### src/rtl/prog_loader_pkg.sv
// prog_loader shared types and constants.
// Imported by the loader FSM and its byte packer.
package prog_loader_pkg;

  typedef enum logic [2:0] {
    IDLE,
    HDR_HI,
    HDR_LO,
    WORD,
    WRITE,
    CHK,
    DONE,
    ERR
  } loader_state_t;

  localparam int HDR_BYTES  = 2;
  localparam int WORD_BYTES = 4;

endpackage

### src/rtl/prog_loader_if.sv
// Byte-stream valid/ready handshake into the loader.
// master = byte source, slave = loader.
interface prog_loader_if;

  logic [7:0] byte_i;
  logic       byte_valid;
  logic       byte_ready;

  modport master (
    output byte_i,
    output byte_valid,
    input  byte_ready
  );

  modport slave (
    input  byte_i,
    input  byte_valid,
    output byte_ready
  );

endinterface

### src/rtl/prog_loader_byte_packer.sv
// Packs accepted stream bytes MSB-first into one word.
// last_o flags the byte that completes the word.
module prog_loader_byte_packer
  import prog_loader_pkg::*;
#(
  parameter int DATA_W = 32
) (
  input  logic              clk,
  input  logic              reset,
  input  logic              clr_i,
  input  logic              shift_i,
  input  logic [7:0]        byte_i,
  output logic [DATA_W-1:0] word_o,
  output logic              last_o
);

  logic [DATA_W-1:0] word_q, word_d;
  logic [1:0]        idx_q, idx_d;

  // shift in on accept, clear on load start
  always_comb begin
    word_d = word_q;
    idx_d  = idx_q;
    if (clr_i) begin
      word_d = '0;
      idx_d  = '0;
    end else if (shift_i) begin
      word_d = {word_q[DATA_W-9:0], byte_i};
      idx_d  = idx_q + 2'd1;
    end
  end

  // packer registers
  always_ff @(posedge clk) begin
    if (reset) begin
      word_q <= '0;
      idx_q  <= '0;
    end else begin
      word_q <= word_d;
      idx_q  <= idx_d;
    end
  end

  assign word_o = word_q;
  assign last_o = shift_i
               && (idx_q == 2'(WORD_BYTES - 1));

endmodule

### src/rtl/prog_loader.sv
// Framed boot loader feeding the instruction-memory port.
// Holds the CPU in reset until a frame checksums clean.
module prog_loader
  import prog_loader_pkg::*;
#(
  parameter int                ADDR_W    = 32,
  parameter int                DATA_W    = 32,
  parameter logic [ADDR_W-1:0] BASE_ADDR = '0,
  parameter int                MAX_WORDS = 65536
) (
  input  logic              clk,
  input  logic              reset,
  input  logic              start,
  prog_loader_if.slave      bus,
  output logic              prog,
  output logic              write,
  output logic [ADDR_W-1:0] addr_o,
  output logic [DATA_W-1:0] data_o,
  output logic              cpu_reset,
  output logic              done,
  output logic              err
);

  localparam int CntW = HDR_BYTES * 8;

  loader_state_t     state_q, state_d;
  logic [7:0]        hi_q, hi_d;
  logic [CntW-1:0]   rem_q, rem_d;
  logic [7:0]        csum_q, csum_d;
  logic [ADDR_W-1:0] addr_q, addr_d;

  logic              xfer;
  logic              clr;
  logic              shift;
  logic              last;
  logic [CntW-1:0]   hdr_cnt;

  assign xfer    = bus.byte_valid & bus.byte_ready;
  assign hdr_cnt = {hi_q, bus.byte_i};

  prog_loader_byte_packer #(
    .DATA_W (DATA_W)
  ) u_packer (
    .clk     (clk),
    .reset   (reset),
    .clr_i   (clr),
    .shift_i (shift),
    .byte_i  (bus.byte_i),
    .word_o  (data_o),
    .last_o  (last)
  );

  // next-state, counters and running checksum
  always_comb begin
    state_d = state_q;
    hi_d    = hi_q;
    rem_d   = rem_q;
    csum_d  = csum_q;
    addr_d  = addr_q;
    clr     = 1'b0;
    shift   = 1'b0;
    case (state_q)
      IDLE, DONE, ERR: begin
        if (start) begin
          state_d = HDR_HI;
          csum_d  = '0;
          addr_d  = BASE_ADDR;
          clr     = 1'b1;
        end
      end
      HDR_HI: begin
        if (xfer) begin
          hi_d    = bus.byte_i;
          csum_d  = csum_q ^ bus.byte_i;
          state_d = HDR_LO;
        end
      end
      HDR_LO: begin
        if (xfer) begin
          csum_d = csum_q ^ bus.byte_i;
          rem_d  = hdr_cnt;
          if (hdr_cnt == '0)
            state_d = CHK;
          else if (32'(hdr_cnt) > 32'(MAX_WORDS))
            state_d = ERR;
          else
            state_d = WORD;
        end
      end
      WORD: begin
        if (xfer) begin
          shift  = 1'b1;
          csum_d = csum_q ^ bus.byte_i;
          if (last) state_d = WRITE;
        end
      end
      WRITE: begin
        addr_d  = addr_q + ADDR_W'(1);
        rem_d   = rem_q - CntW'(1);
        state_d = (rem_q == CntW'(1)) ? CHK : WORD;
      end
      CHK: begin
        if (xfer)
          state_d = (bus.byte_i == csum_q) ? DONE : ERR;
      end
      default: state_d = IDLE;
    endcase
  end

  // state and datapath registers
  always_ff @(posedge clk) begin
    if (reset) begin
      state_q <= IDLE;
      hi_q    <= '0;
      rem_q   <= '0;
      csum_q  <= '0;
      addr_q  <= BASE_ADDR;
    end else begin
      state_q <= state_d;
      hi_q    <= hi_d;
      rem_q   <= rem_d;
      csum_q  <= csum_d;
      addr_q  <= addr_d;
    end
  end

  assign bus.byte_ready = state_q inside
    {HDR_HI, HDR_LO, WORD, CHK};
  assign prog = state_q inside
    {HDR_HI, HDR_LO, WORD, WRITE, CHK};
  assign write     = (state_q == WRITE);
  assign cpu_reset = (state_q != DONE);
  assign done      = (state_q == DONE);
  assign err       = (state_q == ERR);
  assign addr_o    = addr_q;

endmodule
### src/flat_wrapper.sv
// flat-port wrapper written by rule: the top's interface ports become plain ports
module prog_loader_flat import prog_loader_pkg::*;
#(
  parameter int                ADDR_W    = 32,
  parameter int                DATA_W    = 32,
  parameter logic [ADDR_W-1:0] BASE_ADDR = '0,
  parameter int                MAX_WORDS = 65536
)
  (clk, reset, start, prog, write, addr_o, data_o, cpu_reset, done, err, bus_byte_i, bus_byte_valid, bus_byte_ready);
  prog_loader_if bus_i ();
  input  logic clk;
  input  logic reset;
  input  logic start;
  output logic prog;
  output logic write;
  output logic [ADDR_W-1:0] addr_o;
  output logic [DATA_W-1:0] data_o;
  output logic cpu_reset;
  output logic done;
  output logic err;
  input wire logic [$bits(bus_i.byte_i)-1:0] bus_byte_i;
  input wire logic [$bits(bus_i.byte_valid)-1:0] bus_byte_valid;
  output wire logic [$bits(bus_i.byte_ready)-1:0] bus_byte_ready;
  assign bus_i.byte_i = bus_byte_i;
  assign bus_i.byte_valid = bus_byte_valid;
  assign bus_byte_ready = bus_i.byte_ready;
  prog_loader #(.ADDR_W(ADDR_W), .DATA_W(DATA_W), .BASE_ADDR(BASE_ADDR), .MAX_WORDS(MAX_WORDS)) u_core (.clk(clk), .reset(reset), .start(start), .bus(bus_i), .prog(prog), .write(write), .addr_o(addr_o), .data_o(data_o), .cpu_reset(cpu_reset), .done(done), .err(err));
endmodule
### config.mk
export PLATFORM = asap7
export DESIGN_NAME = prog_loader_flat
export DESIGN_NICKNAME = d
export VERILOG_FILES = /design/src/rtl/prog_loader_pkg.sv /design/src/rtl/prog_loader_if.sv /design/src/rtl/prog_loader_byte_packer.sv /design/src/rtl/prog_loader.sv /design/src/flat_wrapper.sv
export SDC_FILE = /design/constraint.sdc
export NUM_CORES = 1
export LEC_CHECK = 0
export ABC_AREA = 1
export BUFFER_PORTS_ARGS = -buffer_cell BUFx3_ASAP7_75t_R
export CAP_MARGIN = 20
export CORE_MARGIN = 2.5
export CORE_UTILIZATION = 50
export CORNER = BC
export CTS_CLUSTER_SIZE = 14
export DETAILED_ROUTE_END_ITERATION = 8
export PLACE_DENSITY = 0.77
export SLEW_MARGIN = 0
export SYNTH_ARGS = -nofsm -noshare
export SYNTH_HDL_FRONTEND = slang
export SYNTH_HIERARCHICAL = 1
export SYNTH_MINIMUM_KEEP_SIZE = 0
export SYNTH_SLANG_ARGS = --single-unit
### constraint.sdc
# times in ps, capacitances in fF
create_clock -name clk -period 230 [get_ports clk]
set_input_delay 23 -clock clk [delete_from_list [all_inputs] [get_ports clk]]
set_output_delay 23 -clock clk [all_outputs]
set_load 3 [all_outputs]
==> metrics.md, run 1 <==
| Metric | Value |
|---|---|
| Area Overhead vs Synth | `13.1%` |
| CTS max path bufs | `2` |
| Register bit total from synthesis | `101` |
| Placed cell count | `979` |
| Gpl congestion | `0.558` |
| Max incr delay on CP | `57 ps` |
| Primary FF master, synth | `DFFHQNx1` |
| Crit path cell chain | `NAND2x1, NOR2x2, INVx2, NAND2x2, NOR2x2, NOR2x1, BUFx6f, AND3x2` |
| Most common cell on crit path | `NOR2x2` |
| Gr usage total | `6.92%` |
| Post-synth top area share | `roughly a third` |
| Detail Route Antenna Nets | `0` |
| Crit path DAT | `264 ps` |
| Number of global-route vias before repair | `6277` |
| Pleak | `68.1 nW` |
| Post-synthesis adder-cell area fraction | `0%` |
| Setup Buffers After CTS | `0` |
| Initial Util | `52.0%` |
| Fin crit share | `96.8%` |
| Area of the multi-input gates | `55.5 um2` |
| Most frequent cell after synthesis | `NAND2x1` |
| Fmax | `~4.5 GHz` |
| Final net count | `913` |
| Sequential-to-total area share from yosys stat | `31.5%` |
| Largest net degree at the start of global routing | `35` |
| Ports | `82` |
| Status | `completed` |
| Async SR Flop Fraction | `0%` |
| Final total negative setup slack | `0 ps` |
| Synthesized area | `93.6 um2` |
| Rows | `49` |
| Ranking of synthesized cells by area | `DFFHQNx1 31%, NAND2x1 15%, NOR2x1 9.3%, AOI21x1 6.6%, INVx1 5.3%` |
| RSZ-0062 raised after global routing | `no` |
| Die area | `349 um2` |
| Crit-path slowest cell | `DFFHQNx1` |
| CP startpoint kind | `register` |
| Hold Vio Cnt, Final | `0` |
| Die width | `18.7 um` |
| FF/Latch Area | `29.5 um2` |
| Worst-Skew Late Latency | `50 ps` |
| Xor and xnor fraction of the mapped netlist area | `about 1.4%` |
| WP buf/inv | `2` |
| GRT overflow | `0` |
| Avg WL per Cell | `about 2.0 um` |
| Initial DRC Count | `81` |
| ANT cells | `0` |
| Port-buffer cells | `just over 80` |
| Most common library cells after synthesis | `162 x NAND2x1, 113 x INVx1, 101 x DFFHQNx1` |
| Syn_nets | `between 800 and 900` |
| Setup ws final | `7.38 ps` |
| Via density | `6.73` |
| Actual slew at the worst max-slew pin | `78.4 ps` |
| Max rail drop VDD | `between 7 and 8 mV` |
| Vias | `6754` |
| Final instance area | `around 110 um2` |
| Slew Limit Fails | `0` |
| Syn avg cell area | `0.117 um2` |
| Max FO, Critical Path | `34` |
| Slew headroom | `75.5%` |
| Worst path required time | `272 ps` |
| Die Y | `18.7 um` |
| Post-layout instance count excluding filler cells | `around 1000` |
| H-tree depth | `3` |
| Syn Inst Count | `800` |
| Drt drc | `0` |
| R2R setup slack | `7 ps` |
| Root Driver | `BUFx4` |
| Hpwl dp | `1590 um` |
| Yosys top cell by area | `DFFHQNx1` |
| PD cells | `25300 mW/mm2` |
| Fillers | `1037` |
| Yosys warnings | `34` |
| Max-cap viol count | `0` |
| Pre-CTS WS | `around 11 ps` |
| Total core area | `~180 um2` |
| Critical path class | `register to register` |
| Post-synthesis simple-gate area fraction | `about two fifths` |
| Reg clk slew, reported paths | `22 ps` |
| Global-route wire length before repair | `3120 um` |
| Final WL | `1990 um` |
| Min-Delay Path Class | `primary input to register` |
| Dpl cell area | `103 um2` |
| Compound-gate portion of the synthesized area | `17.5%` |
| Largest family of logic cells by synthesized area | `simple AND/OR/NAND/NOR gates` |
| CTS tree | `built` |
| First-pass DRT Iterations | `4` |
| CP Capture Type | `register` |
| Final min period | `223 ps` |
| Cell variety after synth | `35` |
| Setup Skew | `4.03 ps` |
| Hold WS | `3.99 ps` |
| Crit path max-delay family | `simple AND/OR/NAND/NOR gates` |
| Num CTS Buffers | `9` |
| # setup viols final | `0` |
| Clock Sinks | `about 100` |
| Fraction of layout cells with a size suffix above 1 | `27.5%` |
[stage by stage]
stage | power, mW | util, %
2_1_floorplan | 2.05 | -
3_3_place_gp | 2.23 | 57.2
3_5_place_dp | 2.24 | 57.2
4_1_cts | 2.69 | 58.8
5_1_grt | 2.77 | 58.8
6_report | 2.68 | 58.8
[per-layer routing]
| metal | global-route usage, % | wire (um) | vias up |
|---|---|---|---|
| M7 | 0 | 0 | - |
| M6 | 0 | 0 | 0 |
| M5 | 1.29 | 44 | 0 |
| M4 | 2.08 | 159 | 62 |
| M3 | 14.8 | 1010 | 343 |
| M2 | 15.1 | 772 | 3612 |
| M1 | - | - | 2737 |
[report_power, final]
| part | leakage, nW | internal [mW] | switching [mW] |
|---|---|---|---|
| registers | 16.6 | 0.824 | 0.0953 |
| clock network | 1.86 | 0.238 | 0.226 |
| logic | 49.6 | 0.492 | 0.808 |
| total | 68.1 | 1.55 | 1.13 |
[path summary, 6_finish.rpt]
path	cells past startpoint	to	from
setup / recovery	8	u_core/u_packer/word_o[26]	u_core/state_q[1]
hold / removal	3	u_core/u_packer/word_o[4]	bus_byte_i[4]
hold reg to reg	2	u_core/u_packer/word_o[31]	u_core/u_packer/word_o[31]
setup reg to reg	8	u_core/u_packer/word_o[26]	u_core/state_q[1]
[placed cells by master (no fill, tap or decap), types with 2 or more instances in the layout]
cell	synthesis	final
NAND2x1	162	162
INVx1	113	113
BUFx3	2	104
DFFHQNx1	101	101
NOR2x1	99	99
AOI21x1	53	53
AND2x2	29	29
OAI21x1	28	28
AND3x2	28	28
AO21x1	27	27
OA21x2	22	22
AND3x1	20	20
NOR3x1	18	18
BUFx2	14	12
AND4x1	11	11
BUFx4	0	9
NAND3x1	9	9
OA211x2	9	9
OR4x1	8	8
XOR2x2	7	7
NOR2x2	6	6
BUFx6f	7	5
INVx2	4	4
NAND2x2	3	3
AOI22x1	3	3
OR2x2	3	3
INVx3	1	2
BUFx24	0	2
OAI22x1	2	2
[flip-flops by register name, summed over array words and instances, names as in the netlist]
register and count:
u_core/rem_q 16, u_core/u_packer/idx_q 2, u_core/hi_q 8, u_core/csum_q 8, u_core/state_q 3, u_core/u_packer/word_o 32
u_core/addr_o 32
[cell families after synthesis]
| logic type | Yosys count |
|---|---|
| compound gates | 147 |
| flops | 101 |
| simple gates | 397 |
| xor+xnor | 8 |
| buf+inv | 147 |
[tightest hold or removal path: cells and delay by family]
family	cells	cell delay [ps]
AO/OA/AOI/OAI	1	16
AND/OR/NAND/NOR	1	14
buffers and inverters	1	13
[repair_timing]
action | CTS | global route
gates resized for setup | 0 | 0
endpoints found under the hold margin | 11 | 1
hold buffers | 8 | 1
[area by class of cell]
class                   instances  area share (%)
repair buffers                118            9.90
flip-flops and latches        101            27.8
clock inverters                 1          0.0688
well taps                      98            2.70
inverters                     119            5.09
multi-input cells             552            52.4
clock buffers                  15            2.01
No activity file was read; power rests on OpenSTA's default activity.
==> run 2, diff against run 1 <==
Settings changed: CELL_PAD_IN_SITES_DETAIL_PLACEMENT set to 0, CELL_PAD_IN_SITES_GLOBAL_PLACEMENT set to 2, CORE_UTILIZATION 50 to 38, PLACE_DENSITY 0.77 to 0.88.
==> run 2 against run 1 <==
Die area up 23%. Fmax is 2.1% higher. Largest cell class unchanged. Via count down 1.4%. Highest routed layer unchanged. Non-clock buffer count rose by 10. First-iteration DRC count is 53% lower.
==> metrics.md, run 2 (same netlist as run 1, synthesis figures left out) <==
| Metric | Value |
|---|---|
| Final WL | `2070 um` |
| Die Y | `20.7 um` |
| Ports | `82` |
| Root Driver | `BUFx4` |
| Gpl congestion | `0.551` |
| Drt drc | `0` |
| Fraction of layout cells with a size suffix above 1 | `28.4%` |
| Worst path required time | `207 ps` |
| Final total negative setup slack | `0 ps` |
| PD cells | `24800 mW/mm2` |
| Port-buffer cells | `81` |
| Reg clk slew, reported paths | `23 ps` |
| Status | `completed` |
| Crit-path slowest cell | `DFFHQNx1` |
| Worst-Skew Late Latency | `51 ps` |
| GRT overflow | `0` |
| Detail Route Antenna Nets | `0` |
| Crit path max-delay family | `flip-flops` |
| Avg WL per Cell | `2.01 um` |
| Die area | `428 um2` |
| Hpwl dp | `1670 um` |
| RSZ-0062 raised after global routing | `no` |
| CP startpoint kind | `register` |
| CTS max path bufs | `2` |
| Slew Limit Fails | `0` |
| Largest net degree at the start of global routing | `35` |
| Die width | `20.7 um` |
| Crit path DAT | `195 ps` |
| Total core area | `240 um2` |
| Max layer used | `M5` |
| CP Capture Type | `output port` |
| Global-route wire length before repair | `around 3200 um` |
| CTS tree | `built` |
| Gr usage total | `5.79%` |
| Min-Delay Path Class | `primary input to register` |
| Rows | `57` |
| Clock Sinks | `~100` |
| Initial Util | `39.0%` |
| Initial DRC Count | `38` |
| Num CTS Buffers | `9` |
| First-pass DRT Iterations | `3` |
| ANT cells | `0` |
| DRT M2 WL | `871 um` |
| Fin crit share | `~95%` |
| Number of global-route vias before repair | `6156` |
| M3 Wirelength | `1020 um` |
| Actual slew at the worst max-slew pin | `76.1 ps` |
| Commonest non-fill, non-tap cell in the layout | `NAND2x1` |
| Max-cap viol count | `0` |
| Via density | `6.47` |
| Hold Vio Cnt, Final | `0` |
| Most frequent cells in the layout | `162 x NAND2x1, 113 x INVx1, 105 x BUFx3` |
| Area Overhead vs Synth | `15.1%` |
| Area of the multi-input gates | `between 50 and 60 um2` |
| FF/Latch Area | `29.5 um2` |
| Setup Skew | `a little over 4 ps` |
| Pleak | `69.0 nW` |
| # setup viols final | `0` |
| Slew headroom | `about three quarters` |
| Max incr delay on CP | `52 ps` |
| Critical path class | `register to output port` |
| Final min period | `218 ps` |
| Max rail drop VDD | `8.85 mV` |
| Fillers | `1315` |
| H-tree depth | `3` |
| Fmax | `4.58 GHz` |
| Final net count | `923` |
| WP buf/inv | `2` |
| Crit path cell chain | `BUFx3, NOR2x2, NOR2x2, NAND2x2, BUFx3` |
| M4 routed WL | `126 um` |
| Vias | `6662` |
| Max FO, Critical Path | `5` |
| Post-Route Utilization | `44.9%` |
==> run 2: cell types whose count changed in the layout (fill, tap and decap cells not counted), sizes merged <==
| cell | change |
|---|---|
| BUF | +5 |
| CKINVDC | +3 |
| INV | +2 |
==> run 2: timing repair <==
item                                    CTS  global route
hold buffers                             12             0
resized for setup                         0             1
endpoints found under the setup margin    0             8
endpoints found under the hold margin    14             0
setup buffers                             0             2
==> run 2: layout make-up <==
class | count | share of cell area [%]
clock inverter | 6 | 1.15
multi-input combinational | 552 | 51.5
timing repair buffer | 128 | 10.8
tap | 114 | 3.08
sequential | 101 | 27.3
clock buffer | 10 | 1.07
inverter | 119 | 5.01
==> run 2: metrics by stage <==
stage	instances	instance area [um2]	setup slack, ps	hold WS (ps)	power [mW]
global route	1030	108	2.41	0.786	2.77
global placement	1000	104	3.53	43.7	2.28
finish	1030	108	11.9	3.37	2.67
floorplan	800	93.6	7.97	27.8	2.05
detailed placement	1000	104	0.990	43.6	2.28
CTS	1028	108	2.15	0.454	2.67
==> run 2: worst paths after layout <==
path                           endpoint                  startpoint  cells past startpoint  slack, ps
max                                prog           u_core/state_q[0]                      5         12
max reg2reg           u_core/addr_o[22]           u_core/state_q[0]                      8         15
min           u_core/u_packer/word_o[1]               bus_byte_i[1]                      3          3
min reg2reg  u_core/u_packer/word_o[31]  u_core/u_packer/word_o[31]                      2         44
==> run 2: worst register-to-register path: stages, from the launching register on <==
cell and delay (ps):
DFFHQNx1 52, INVx1 28, NAND2x1 15, NAND2x2 13, BUFx3 17, NOR2x1 11, AO21x1 32, BUFx3 28
AOI21x1 12
==> run 2: power breakdown <==
part / internal [mW] / switching (mW)
Sequential: 0.825 / 0.0968
Clock: 0.147 / 0.259
Combinational: 0.532 / 0.811
==> run 2: per-layer routing <==
layer  GRT usage (%)  vias up
M1                 -     2757
M2              13.4     3571
M3              11.8      273
M4              1.47       61
M5              1.24        0
M6                 0        0
M7                 0        -
==> run 3, diff against run 2 <==
Settings changed: PLACE_DENSITY 0.88 to not set, PLACE_DENSITY_LB_ADDON set to 0.1.
==> run 3 against run 2 <==
Clock skew is 0.76 ps higher. Routed wire length is 10% higher. First-iteration DRC count grew to 3.5 times the previous value. Worst setup slack worse by 2.8 ps. Clock power is 18% higher. Design area is 0.89% lower. Sequential cell count stayed put. Register-to-register slack worse by 4 ps. Sequential share of layout area is 0.25 points higher.
==> metrics.md, run 3 (same netlist as run 1, synthesis figures left out) <==
| Metric | Value |
|---|---|
| Status | `completed` |
| Area Overhead vs Synth | `14.1%` |
| Overall power | `2.75 mW` |
| Min-Delay Path Class | `primary input to register` |
| Max incr delay on CP | `~43 ps` |
| Slew headroom | `74.1%` |
| # setup viols final | `0` |
| Detail Route Antenna Nets | `0` |
| Crit path cell chain | `BUFx3, INVx3, NOR2x2, NOR2x2, NAND2x2, BUFx3` |
| Max-cap viol count | `0` |
| Final net count | `914` |
| Fraction of layout cells with a size suffix above 1 | `27.8%` |
| Largest net degree at the start of global routing | `35` |
| Max rail drop VDD | `7.76 mV` |
| Die width | `20.7 um` |
| Hpwl dp | `roughly 1800 um` |
| Crit path DAT | `between 150 and 200 ps` |
| Num CTS Buffers | `9` |
| Slew Limit Fails | `0` |
| ANT cells | `0` |
| Drt drc | `0` |
| Actual slew at the worst max-slew pin | `roughly 83 ps` |
| First-pass DRT Iterations | `3` |
| Gr usage total | `6.36%` |
| Global-route wire length before repair | `3530 um` |
| Final WL | `2290 um` |
| Initial Util | `between 30% and 40%` |
| PD cells | `25800 mW/mm2` |
| Total core area | `240 um2` |
| CTS max path bufs | `2` |
| Reg clk slew, reported paths | `around 26 ps` |
| Die area | `428 um2` |
| CP startpoint kind | `register` |
| Avg WL per Cell | `approximately 2.2 um` |
| Port-buffer cells | `about 80` |
| Initial DRC Count | `about 130` |
| Vias | `6711` |
| Fillers | `~1300` |
| Setup Skew | `4.87 ps` |
| Crit-path slowest cell | `DFFHQNx1` |
| CTS tree | `built` |
| Critical path class | `register to output port` |
| Max FO, Critical Path | `6` |
| DRT M2 WL | `1030 um` |
| Final min period | `221 ps` |
| Most frequent cells in the layout | `161 x NAND2x1, 113 x INVx1, 105 x BUFx3` |
| CP Capture Type | `output port` |
| Commonest non-fill, non-tap cell in the layout | `NAND2x1` |
| Clock Sinks | `101` |
| Rows | `57` |
| Pleak | `68.0 nW` |
| GRT overflow | `0` |
| M3 Wirelength | `1010 um` |
| Die Y | `20.7 um` |
| Ports | `82` |
| Worst-Skew Late Latency | `51 ps` |
| Via density | `between 6 and 7` |
| M4 routed WL | `between 150 and 200 um` |
| Root Driver | `BUFx4` |
| R2R setup slack | `between 10 and 15 ps` |
| Gpl congestion | `0.553` |
| RSZ-0062 raised after global routing | `no` |
| Fin crit share | `a little over nine tenths` |
| Hold Vio Cnt, Final | `0` |
| Number of global-route vias before repair | `6517` |
| H-tree depth | `3` |
| Fmax | `between 4 and 5 GHz` |
| Final total negative setup slack | `0 ps` |
| Worst path required time | `about 210 ps` |
run 3: cell count changes in the layout (fill, tap and decap cells not counted), sizes merged:
cell | before | now
BUF | 138 | 131
CKINVDC | 3 | 1
run 3: area by class of cell:
cell class,instances,area [um2],share of cell area (%)
well taps,114,3.32,3.11
multi-input cells,552,55.6,52.0
repair buffers,119,10.6,9.94
inverters,119,5.39,5.05
clock buffers,12,1.82,1.71
clock inverters,4,0.598,0.560
flip-flops and latches,101,29.5,27.6
run 3: through the flow:
| stage | worst slack [ps] | hold slack [ps] | util, % | cell area [um2] | cells |
|---|---|---|---|---|---|
| floorplan | 7.97 | 27.8 | - | 93.6 | 800 |
| global placement | 12.5 | 44.3 | 43.1 | 103 | 994 |
| detailed placement | 9.33 | 45.0 | 43.1 | 103 | 994 |
| CTS | 3.18 | 0.881 | 44.3 | 106 | 1018 |
| global route | 0.393 | 0.817 | 44.5 | 107 | 1021 |
| finish | 9.11 | 3.16 | 44.5 | 107 | 1021 |
run 3: worst max-delay path: cells and delay by family, from the launching register on:
family	cells	cell delay (ps)
buffers and inverters	3	51
flip-flops	1	43
AND/OR/NAND/NOR	3	48
run 3: final timing paths:
check | startpoint | to | depth (start not counted)
worst max-delay path | u_core/state_q[1] | prog | 6
worst max register to register | u_core/state_q[1] | u_core/addr_o[19] | 9
worst min register to register | u_core/u_packer/word_o[27] | u_core/u_packer/word_o[27] | 2
worst min-delay path | bus_byte_i[0] | u_core/u_packer/word_o[0] | 3
run 3: what timing repair did:
item                                   CTS  global route
setup endpoints to repair                1             2
hold buffers                             8             0
pin swaps                                0             2
setup buffers                            0             3
endpoints found under the hold margin   19             0
gates resized for setup                  2             2
run 3: where the power goes:
group	internal, mW	leakage [nW]	switching [mW]	total (mW)
clock	0.225	1.90	0.253	0.478
combinational	0.524	49.4	0.827	1.35
sequential	0.826	16.7	0.0984	0.924
total	1.57	68.0	1.18	2.75
run 3: routing by layer:
metal,GRT usage [%],share of wire (%),vias to the layer above
M1,-,-,2739
M2,15.3,45,3640
M7,0,0,-
M4,2.35,8.0,47
M6,0,0,0
M5,1.60,2.8,0
M3,11.7,44,285
